<file path="src/rtl/id_ex_register.sv">
// ID->EX pipeline register of the 5-stage RISC-V core.
// Captures decoded control, operands and register addresses from ID on each
// rising edge. A NoOp or Flush request turns the captured instruction into a
// bubble, and a memory stall holds every register. Two saturating counters
// track bubbles inserted and valid instructions issued, for performance debug.
//
// Ports:
//   clk_i, rst_i           clock, asynchronous active-low reset
//   MemStall_i             1 = hold all state (highest priority)
//   NoOp_i, Flush_i        either one = insert a bubble
//   <ctrl>_i / <ctrl>_o    RegWrite, MemtoReg, MemRead, MemWrite, ALUOp, ALUSrc
//   <data>_i / <data>_o    PC, RS1data, RS2data, Imm, Funct, RS1addr, RS2addr, RDaddr
//   Valid_o                1 = EX holds a real instruction, 0 = bubble
//   BubbleCnt_o            saturating count of bubbles inserted
//   IssueCnt_o             saturating count of valid instructions issued
module id_ex_register #(
  parameter int unsigned XLEN  = 32,
  parameter int unsigned CNT_W = 16
) (
  input  logic             clk_i,
  input  logic             rst_i,
  input  logic             MemStall_i,
  input  logic             NoOp_i,
  input  logic             Flush_i,
  input  logic             RegWrite_i,
  input  logic             MemtoReg_i,
  input  logic             MemRead_i,
  input  logic             MemWrite_i,
  input  logic [1:0]       ALUOp_i,
  input  logic             ALUSrc_i,
  input  logic [XLEN-1:0]  PC_i,
  input  logic [XLEN-1:0]  RS1data_i,
  input  logic [XLEN-1:0]  RS2data_i,
  input  logic [XLEN-1:0]  Imm_i,
  input  logic [9:0]       Funct_i,
  input  logic [4:0]       RS1addr_i,
  input  logic [4:0]       RS2addr_i,
  input  logic [4:0]       RDaddr_i,
  output logic             RegWrite_o,
  output logic             MemtoReg_o,
  output logic             MemRead_o,
  output logic             MemWrite_o,
  output logic [1:0]       ALUOp_o,
  output logic             ALUSrc_o,
  output logic [XLEN-1:0]  PC_o,
  output logic [XLEN-1:0]  RS1data_o,
  output logic [XLEN-1:0]  RS2data_o,
  output logic [XLEN-1:0]  Imm_o,
  output logic [9:0]       Funct_o,
  output logic [4:0]       RS1addr_o,
  output logic [4:0]       RS2addr_o,
  output logic [4:0]       RDaddr_o,
  output logic             Valid_o,
  output logic [CNT_W-1:0] BubbleCnt_o,
  output logic [CNT_W-1:0] IssueCnt_o
);

  localparam logic [CNT_W-1:0] CNT_MAX = '1;

  typedef enum logic [1:0] {
    MODE_HOLD    = 2'd0,
    MODE_BUBBLE  = 2'd1,
    MODE_CAPTURE = 2'd2
  } mode_e;

  mode_e mode_c;

  // Per-edge mode: stall beats bubble beats capture.
  always_comb begin
    mode_c = MODE_CAPTURE;
    if (MemStall_i) begin
      mode_c = MODE_HOLD;
    end else if (Flush_i || NoOp_i) begin
      mode_c = MODE_BUBBLE;
    end
  end

  // Control fields and RDaddr: zeroed on a bubble so nothing downstream matches it.
  always_ff @(posedge clk_i or negedge rst_i) begin
    if (!rst_i) begin
      RegWrite_o <= 1'b0;
      MemtoReg_o <= 1'b0;
      MemRead_o  <= 1'b0;
      MemWrite_o <= 1'b0;
      ALUOp_o    <= 2'd0;
      ALUSrc_o   <= 1'b0;
      RDaddr_o   <= 5'd0;
      Valid_o    <= 1'b0;
    end else if (mode_c == MODE_BUBBLE) begin
      RegWrite_o <= 1'b0;
      MemtoReg_o <= 1'b0;
      MemRead_o  <= 1'b0;
      MemWrite_o <= 1'b0;
      ALUOp_o    <= 2'd0;
      ALUSrc_o   <= 1'b0;
      RDaddr_o   <= 5'd0;
      Valid_o    <= 1'b0;
    end else if (mode_c == MODE_CAPTURE) begin
      RegWrite_o <= RegWrite_i;
      MemtoReg_o <= MemtoReg_i;
      MemRead_o  <= MemRead_i;
      MemWrite_o <= MemWrite_i;
      ALUOp_o    <= ALUOp_i;
      ALUSrc_o   <= ALUSrc_i;
      RDaddr_o   <= RDaddr_i;
      Valid_o    <= 1'b1;
    end
  end

  // Datapath fields: captured on bubble too, since their value is irrelevant then.
  always_ff @(posedge clk_i or negedge rst_i) begin
    if (!rst_i) begin
      PC_o      <= '0;
      RS1data_o <= '0;
      RS2data_o <= '0;
      Imm_o     <= '0;
      Funct_o   <= 10'd0;
      RS1addr_o <= 5'd0;
      RS2addr_o <= 5'd0;
    end else if (mode_c != MODE_HOLD) begin
      PC_o      <= PC_i;
      RS1data_o <= RS1data_i;
      RS2data_o <= RS2data_i;
      Imm_o     <= Imm_i;
      Funct_o   <= Funct_i;
      RS1addr_o <= RS1addr_i;
      RS2addr_o <= RS2addr_i;
    end
  end

  // Saturating performance counters; cleared only by reset.
  always_ff @(posedge clk_i or negedge rst_i) begin
    if (!rst_i) begin
      BubbleCnt_o <= '0;
      IssueCnt_o  <= '0;
    end else begin
      if ((mode_c == MODE_BUBBLE) && (BubbleCnt_o != CNT_MAX)) begin
        BubbleCnt_o <= BubbleCnt_o + CNT_W'(1);
      end
      if ((mode_c == MODE_CAPTURE) && (IssueCnt_o != CNT_MAX)) begin
        IssueCnt_o <= IssueCnt_o + CNT_W'(1);
      end
    end
  end

endmodule
</file>
<file path="config.mk">
export PLATFORM = ihp-sg13g2
export DESIGN_NAME = id_ex_register
export DESIGN_NICKNAME = d
export VERILOG_FILES = /design/src/rtl/id_ex_register.sv
export SDC_FILE = /design/constraint.sdc
export NUM_CORES = 1
export LEC_CHECK = 0
export ABC_AREA = 1
export BUFFER_PORTS_ARGS = -buffer_cell sg13g2_buf_4
export CORE_MARGIN = 20
export CORE_UTILIZATION = 50
export CTS_BUF_LIST = sg13g2_buf_2 sg13g2_buf_4 sg13g2_buf_8
export DETAILED_ROUTE_END_ITERATION = 10
export HOLD_SLACK_MARGIN = 0.15
export PLACE_DENSITY = 0.88
export SYNTH_ARGS = -nofsm -noshare
export SYNTH_HDL_FRONTEND = slang
export SYNTH_SLANG_ARGS = --single-unit
</file>
<file path="constraint.sdc">
create_clock -name clk_i -period 2.07 [get_ports clk_i]
set_input_delay 0.207 -clock clk_i [delete_from_list [all_inputs] [get_ports clk_i]]
set_output_delay 0.207 -clock clk_i [all_outputs]
set_load 0.02 [all_outputs]
</file>
==> out/summary.txt, run 1 <==
status -> finished, violations left
failing checks -> fanout limit
CTS root buf -> buf_8
FP Rows -> 44
Max-Cap Viols -> 0
#FFs+latches synth -> 193
die width -> 210 µm
r2r startpoint -> IssueCnt_o[0]
top cell type's share of synthesized area -> 65.6%
Mapped Area -> 14400 µm²
relative slew slack -> 88.9%
vias in the first global route -> 7504
Post-Route Utilization -> 84.2%
core area -> 28200 µm²
syn nets -> 756
Worst VDD drop -> 0.00536 V
CP Launch Type -> flop
most frequent cell after synthesis -> dfrbpq_1
pwr/cell area -> 428 nW/µm²
routed len/inst -> 39.1 µm
register area share after synthesis -> 65.6%
Num Clock Sinks -> 193
HPWL Detailed -> 29.8 mm
H-Tree Depth -> 5
antenna viol nets, final -> 0
Area growth syn-to-layout -> 64.7%
Area after DPL -> 19800 µm²
port bufs -> 357
Layout Cells excl Fill -> 1213
routability cong. -> 0.647
reg2reg end -> IssueCnt_o[8]
max-fanout violation count -> 1
GRT Resource Usage Total -> 14.1%
Reg area -> 9450 µm²
reg2reg setup slack -> 0.07 ns
Slew @ Worst Pin -> 0.277 ns
Vias -> 7379
worst hold path type -> input port to flop
global-route wire length before repair -> 67.9 mm
CTS tree -> built
critical path endpoint -> IssueCnt_o[8]
worst reg-to-reg path cell count -> 11
Antenna Cells -> 0
commonest cells in the netlist -> dfrbpq_1 (193), mux2_1 (148), nand2_2 (44)
final instance area -> 23700 µm²
final setup violation count -> 0
Synth Area per Inst -> 24.4 µm²
Post-Route WL -> 47.4 mm
multi-input logic area -> 4490 µm²
full die area -> 44000 µm²
Netlist cell types -> 19
clock insertion delay at the later pin of the skew report -> 0.31 ns
initial core utilization -> 51.1%
CP Launch Point -> IssueCnt_o[0]
clock skew -> 0.00836 ns
Fin. Hold Viols -> 0
TAP cells -> 0
gr ovfl total -> 0
Final min period -> 2.00 ns
Cells after Synth -> 591
worst hold margin -> 0.227 ns
Critical Path RT -> 2.25 ns
Clock Path Buffers -> 3
Layout fillers -> 747
drt via density -> 6.08
Cells after DPL -> 991
I/O pin count -> 358
layout cell share with drive strength beyond 1 -> 38.2%
Setup Crit Path Kind -> flop to flop
final worst-path cycle share -> 96.7%
main flop type after synthesis -> dfrbpq_1
Yosys Warn Count -> 1
Max FO, Critical Path -> 8
Worst setup EP type -> flop
# DRC -> 0
antenna violations before repair -> 0
Pre-antenna DRT Iters -> 4
Layout Nets -> 1379
pre-CTS setup slack -> 0.106 ns
Fmax -> 0.500 GHz
pin count of the biggest net entering global routing -> 17
total CTS buffers -> 49
Slew Limit Fails -> 0
Yosys top cell by area -> dfrbpq_1
leakage -> 590 nW
Starting DRT DRC Count -> 413
Arr. time, crit path -> 2.18 ns
Die Y-Extent -> 210 µm
top post-synthesis cells by area -> dfrbpq_1 (66%), mux2_1 (19%), nand2_2 (3.3%)
clock-pin slew on the worst setup and hold paths -> 0.03 ns
final setup margin -> 0.0681 ns
==> worst max-delay path, stage by stage (launching register included) <==
cell and delay (ns):
dfrbpq_1 0.24, nand2_2 0.11, nor3_2 0.18, nand4_1 0.25, nor3_2 0.20, nand3_1 0.18, nor3_2 0.14, nand3_1 0.14
buf_1 0.16, buf_2 0.14, nand3_1 0.08, nand2_2 0.06
==> logic make-up after synthesis <==
logic type / after synthesis / synth area share, %
DFF: 193 / 65.6
AOI/OAI and AO/OA: 26 / 1.66
buffers and inverters: 63 / 3.17
muxes: 148 / 18.6
xor gates and xnor gates: 14 / 1.41
and+or+nand+nor: 147 / 9.47
==> metrics by stage <==
stage                     power, mW  TNS [ns]
final                          10.1         0
after floorplan                6.18         0
after detailed placement       7.03         0
after global placement         6.98         0
after global routing           10.4    -0.199
after CTS                      9.97         0
==> how the worst min path moves through the flow <==
stage / start / endpoint / slack [ns] / depth (start not counted)
floorplan: rst_i / ALUOp_o[0] / 0.30 / 0
finish: MemStall_i / Valid_o / 0.23 / 3
CTS: MemStall_i / Valid_o / 0.21 / 3
global route: MemStall_i / Valid_o / 0.24 / 3
global placement: MemWrite_o / MemWrite_o / 0.28 / 2
detailed placement: ALUOp_o[0] / ALUOp_o[0] / 0.29 / 2
==> state kept, by name, indices dropped and copies added (netlist names), 5 cells and up <==
| name | cells |
|---|---|
| IssueCnt_o | 16 |
| Funct_o | 10 |
| RS1addr_o | 5 |
| BubbleCnt_o | 16 |
| RDaddr_o | 5 |
| PC_o | 32 |
| RS2addr_o | 5 |
| RS2data_o | 32 |
| Imm_o | 32 |
| RS1data_o | 32 |
==> final cells by class <==
cell class	instances	area share, %
multi-input combinational	335	18.9
timing repair buffer	600	35.5
inverter	35	0.811
sequential	193	39.9
clock buffer	49	4.87
clock inverter	1	0.0229
==> layer usage <==
metal	wire length [µm]	vias to the layer above	track usage (%)
Metal5	0	-	0
Metal4	2010	0	0.753
Metal3	18800	276	19.7
Metal2	26500	3701	38.4
Metal1	-	3402	-
==> layout by cell type, fill, tap and decap left out, types with 19 or more instances in the layout <==
master	instances
o21ai_1	19
buf_4	357
buf_8	49
nand2_1	38
dlygate4sd3_1	161
mux2_1	148
nand3_1	34
buf_1	76
inv_1	35
dfrbpq_1	193
nand2_2	44
==> what timing repair did <==
action	4_1_cts	5_1_grt
hold endpoints to repair	162	0
setup buffers	0	11
hold buffers	161	0
endpoints found under the setup margin	0	23
gates resized for setup	0	1
==> where the power goes <==
group / switching, mW / internal [mW] / total [mW]
Sequential: 0.218 / 5.42 / 5.64
Clock: 1.11 / 1.74 / 2.84
Combinational: 0.738 / 0.923 / 1.66
Total: 2.06 / 8.08 / 10.1
(Power assumes the default switching activity.)
==> run 2, diff against run 1 <==
--- a/config.mk
+++ b/config.mk
@@ -8,11 +8,12 @@
 export ABC_AREA = 1
 export BUFFER_PORTS_ARGS = -buffer_cell sg13g2_buf_4
 export CORE_MARGIN = 20
-export CORE_UTILIZATION = 50
+export CORE_UTILIZATION = 45
 export CTS_BUF_LIST = sg13g2_buf_2 sg13g2_buf_4 sg13g2_buf_8
 export DETAILED_ROUTE_END_ITERATION = 10
 export HOLD_SLACK_MARGIN = 0.15
-export PLACE_DENSITY = 0.88
+export PLACE_DENSITY = 0.81
+export RECOVER_POWER = 25
 export SYNTH_ARGS = -nofsm -noshare
 export SYNTH_HDL_FRONTEND = slang
 export SYNTH_SLANG_ARGS = --single-unit
==> run 2 against run 1 <==
Die area grew 9.0%. Critical endpoint is now IssueCnt_o[6]. Critical path depth is the same. Largest cell class unchanged. First-iteration DRC count shrank 0.73%. Design area decreased by 0.39%. Routed wire length shrank 7.6%. The run still ends with fanout limit unresolved. Via count is 7.3% lower. Core utilization fell by 8.1 points. Worst hold slack better by 0.037 ns.
==> out/summary.txt, run 2 (same netlist as run 1, synthesis figures left out) <==
total negative slack -> 0 ns (unchanged)
Setup Crit Path Kind -> flop to flop (unchanged)
max-fanout violation count -> 1 (unchanged)
CP cell instances -> nand2_2 -> nor3_2 -> nand4_1 -> nor3_2 -> nand3_1 -> nor3_2 -> nand3_1 -> buf_1 -> buf_1 -> nand3_1 -> nand2_2 (was nand2_2 -> nor3_2 -> nand4_1 -> nor3_2 -> nand3_1 -> nor3_2 -> nand3_1 -> buf_1 -> buf_2 -> nand3_1 -> nand2_2)
Max-Cap Viols -> 0 (unchanged)
Worst VDD drop -> 0.00663 V (was 0.00536 V)
pin count of the biggest net entering global routing -> 17 (unchanged)
CTS tree -> built (unchanged)
global-route wire length before repair -> 62.6 mm (was 67.9 mm)
gr ovfl total -> 0 (unchanged)
Buf+Inv Stages, Crit Path -> 2 (unchanged)
final setup margin -> 0.167 ns (was 0.0681 ns)
clock skew -> 0.00467 ns (was 0.00836 ns)
most used routing layer -> Metal2 (unchanged)
vias in the first global route -> 7256 (was 7504)
antenna viol nets, final -> 0 (unchanged)
commonest non-fill, non-tap cell in the layout -> buf_4 (unchanged)
routability cong. -> 0.594 (was 0.647)
Metal3 usage -> 16.7% (was 19.7%)
routed len/inst -> 36.4 µm (was 39.1 µm)
# DRC -> 0 (unchanged)
full die area -> 47900 µm² (was 44000 µm²)
Arr. time, crit path -> 2.09 ns (was 2.18 ns)
drt via density -> 5.68 (was 6.08)
Num Clock Sinks -> 193 (unchanged)
CP delay by family, top -> simple AND/OR/NAND/NOR gates (unchanged)
port bufs -> 357 (unchanged)
antenna violations before repair -> 0 (unchanged)
final setup violation count -> 0 (unchanged)
CP Launch Type -> flop (unchanged)
Slowest-stage cell, CP -> dfrbpq_1 (was nand4_1)
FP Rows -> 46 (was 44)
Clock Path Buffers -> 3 (unchanged)
final worst-path cycle share -> 91.9% (was 96.7%)
GR Layer Usage Metal2 -> 32.5% (was 38.4%)
Pre-antenna DRT Iters -> 5 (was 4)
HPWL Detailed -> 29.4 mm (was 29.8 mm)
Area growth syn-to-layout -> 64.0% (was 64.7%)
layout cell share with drive strength beyond 1 -> 37.2% (was 38.2%)
total CTS buffers -> 49 (unchanged)
Die Y-Extent -> 219 µm (was 210 µm)
Post-Route Utilization -> 76.1% (was 84.2%)
Post-Route WL -> 43.8 mm (was 47.4 mm)
clock insertion delay at the later pin of the skew report -> 0.30 ns (was 0.31 ns)
RSZ-0062 raised after global routing -> no
die width -> 219 µm (was 210 µm)
leakage -> 753 nW (was 590 nW)
Max FO, Critical Path -> 8 (unchanged)
Final min period -> 1.90 ns (was 2.00 ns)
Fin. Hold Viols -> 0 (unchanged)
Worst setup EP type -> flop (unchanged)
status -> finished, violations left (unchanged)
slowest stage delay, CP -> 0.23 ns (was 0.25 ns)
most frequent cells in the layout -> buf_4 (343), dfrbpq_1 (193), dlygate4sd3_1 (160) (was buf_4 (357), dfrbpq_1 (193), dlygate4sd3_1 (161))
Fmax -> 0.526 GHz (was 0.500 GHz)
Slew Limit Fails -> 0 (unchanged)
H-Tree Depth -> 5 (unchanged)
GRT Metal4 Usage -> 0.166% (was 0.753%)
Slew @ Worst Pin -> 0.316 ns (was 0.277 ns)
pre-CTS setup slack -> 0.0710 ns (was 0.106 ns)
TAP cells -> 0 (unchanged)
CTS root buf -> buf_8 (unchanged)
Critical Path RT -> 2.26 ns (was 2.25 ns)
failing checks -> fanout limit (unchanged)
pwr/cell area -> 426 nW/µm² (was 428 nW/µm²)
initial core utilization -> 46.4% (was 51.1%)
relative slew slack -> 87.4% (was 88.9%)
core area -> 31000 µm² (was 28200 µm²)
post-cts gate resize count -> 0 (unchanged)
I/O pin count -> 358 (unchanged)
Vias -> 6839 (was 7379)
Layout Nets -> 1369 (was 1379)
worst hold path type -> input port to flop (unchanged)
GRT Resource Usage Total -> 11.9% (was 14.1%)
clock-pin slew on the worst setup and hold paths -> 0.03 ns (about the same)
Starting DRT DRC Count -> 410 (was 413)
Antenna Cells -> 0 (unchanged)
==> run 2: cell count changes in the layout (fill, tap and decap cells not counted) <==
cell           delta
buf_2             -2
dlygate4sd2_1    +13
buf_4            -14
dlygate4sd3_1     -1
buf_1             -6
==> run 2: timing repair <==
action | CTS | global route
setup endpoints to repair | 0 | 10
setup buffers | 0 | 4
hold buffers | 160 | 0
hold endpoints to repair | 160 | 0
==> run 2: worst paths after layout <==
check | start | to | slack, ns | cells after the start
max reg2reg | IssueCnt_o[0] | IssueCnt_o[6] | 0.17 | 11
min | NoOp_i | BubbleCnt_o[15] | 0.26 | 3
min in group asynchronous | rst_i | Imm_o[4] | 0.38 | 2
max | IssueCnt_o[0] | IssueCnt_o[6] | 0.17 | 11
max in group asynchronous | rst_i | BubbleCnt_o[2] | 1.05 | 4
min reg2reg | RDaddr_o[0] | RDaddr_o[0] | 0.29 | 2
==> run 2: cell type report <==
type                    instances  area [µm²]
clock buffers                  49        1160
clock inverters                 1        5.44
fillers                      1060        7420
inverters                      35         192
multi-input cells             335        4490
flip-flops and latches        193        9450
repair buffers                590        8320
==> run 2: routing by layer <==
layer	vias up	routed length, µm
Metal5	-	11
Metal4	2	924
Metal3	119	17700
Metal2	3339	25200
Metal1	3379	-
==> run 2: worst register-to-register path: stages, from the launching register on <==
cell and delay [ns]:
dfrbpq_1 0.23, nand2_2 0.10, nor3_2 0.17, nand4_1 0.21
nor3_2 0.18, nand3_1 0.19, nor3_2 0.14, nand3_1 0.14
buf_1 0.16, buf_1 0.16, nand3_1 0.07, nand2_2 0.05
==> run 2: report_power, final <==
group / switching, mW / internal [mW] / total, mW
combinational: 0.701 / 0.916 / 1.62
clock: 1.09 / 1.74 / 2.82
sequential: 0.197 / 5.42 / 5.62
==> run 2: metrics by stage <==
stage | instance area [µm²] | cells | total power [mW] | hold slack, ns
global route | 23600 | 1203 | 10.3 | 0.277
global placement | 19800 | 989 | 6.99 | 0.284
floorplan | 14400 | 591 | 6.18 | 0.304
CTS | 23600 | 1199 | 9.97 | 0.218
finish | 23600 | 1203 | 10.1 | 0.263
detailed placement | 19800 | 989 | 7.02 | 0.287
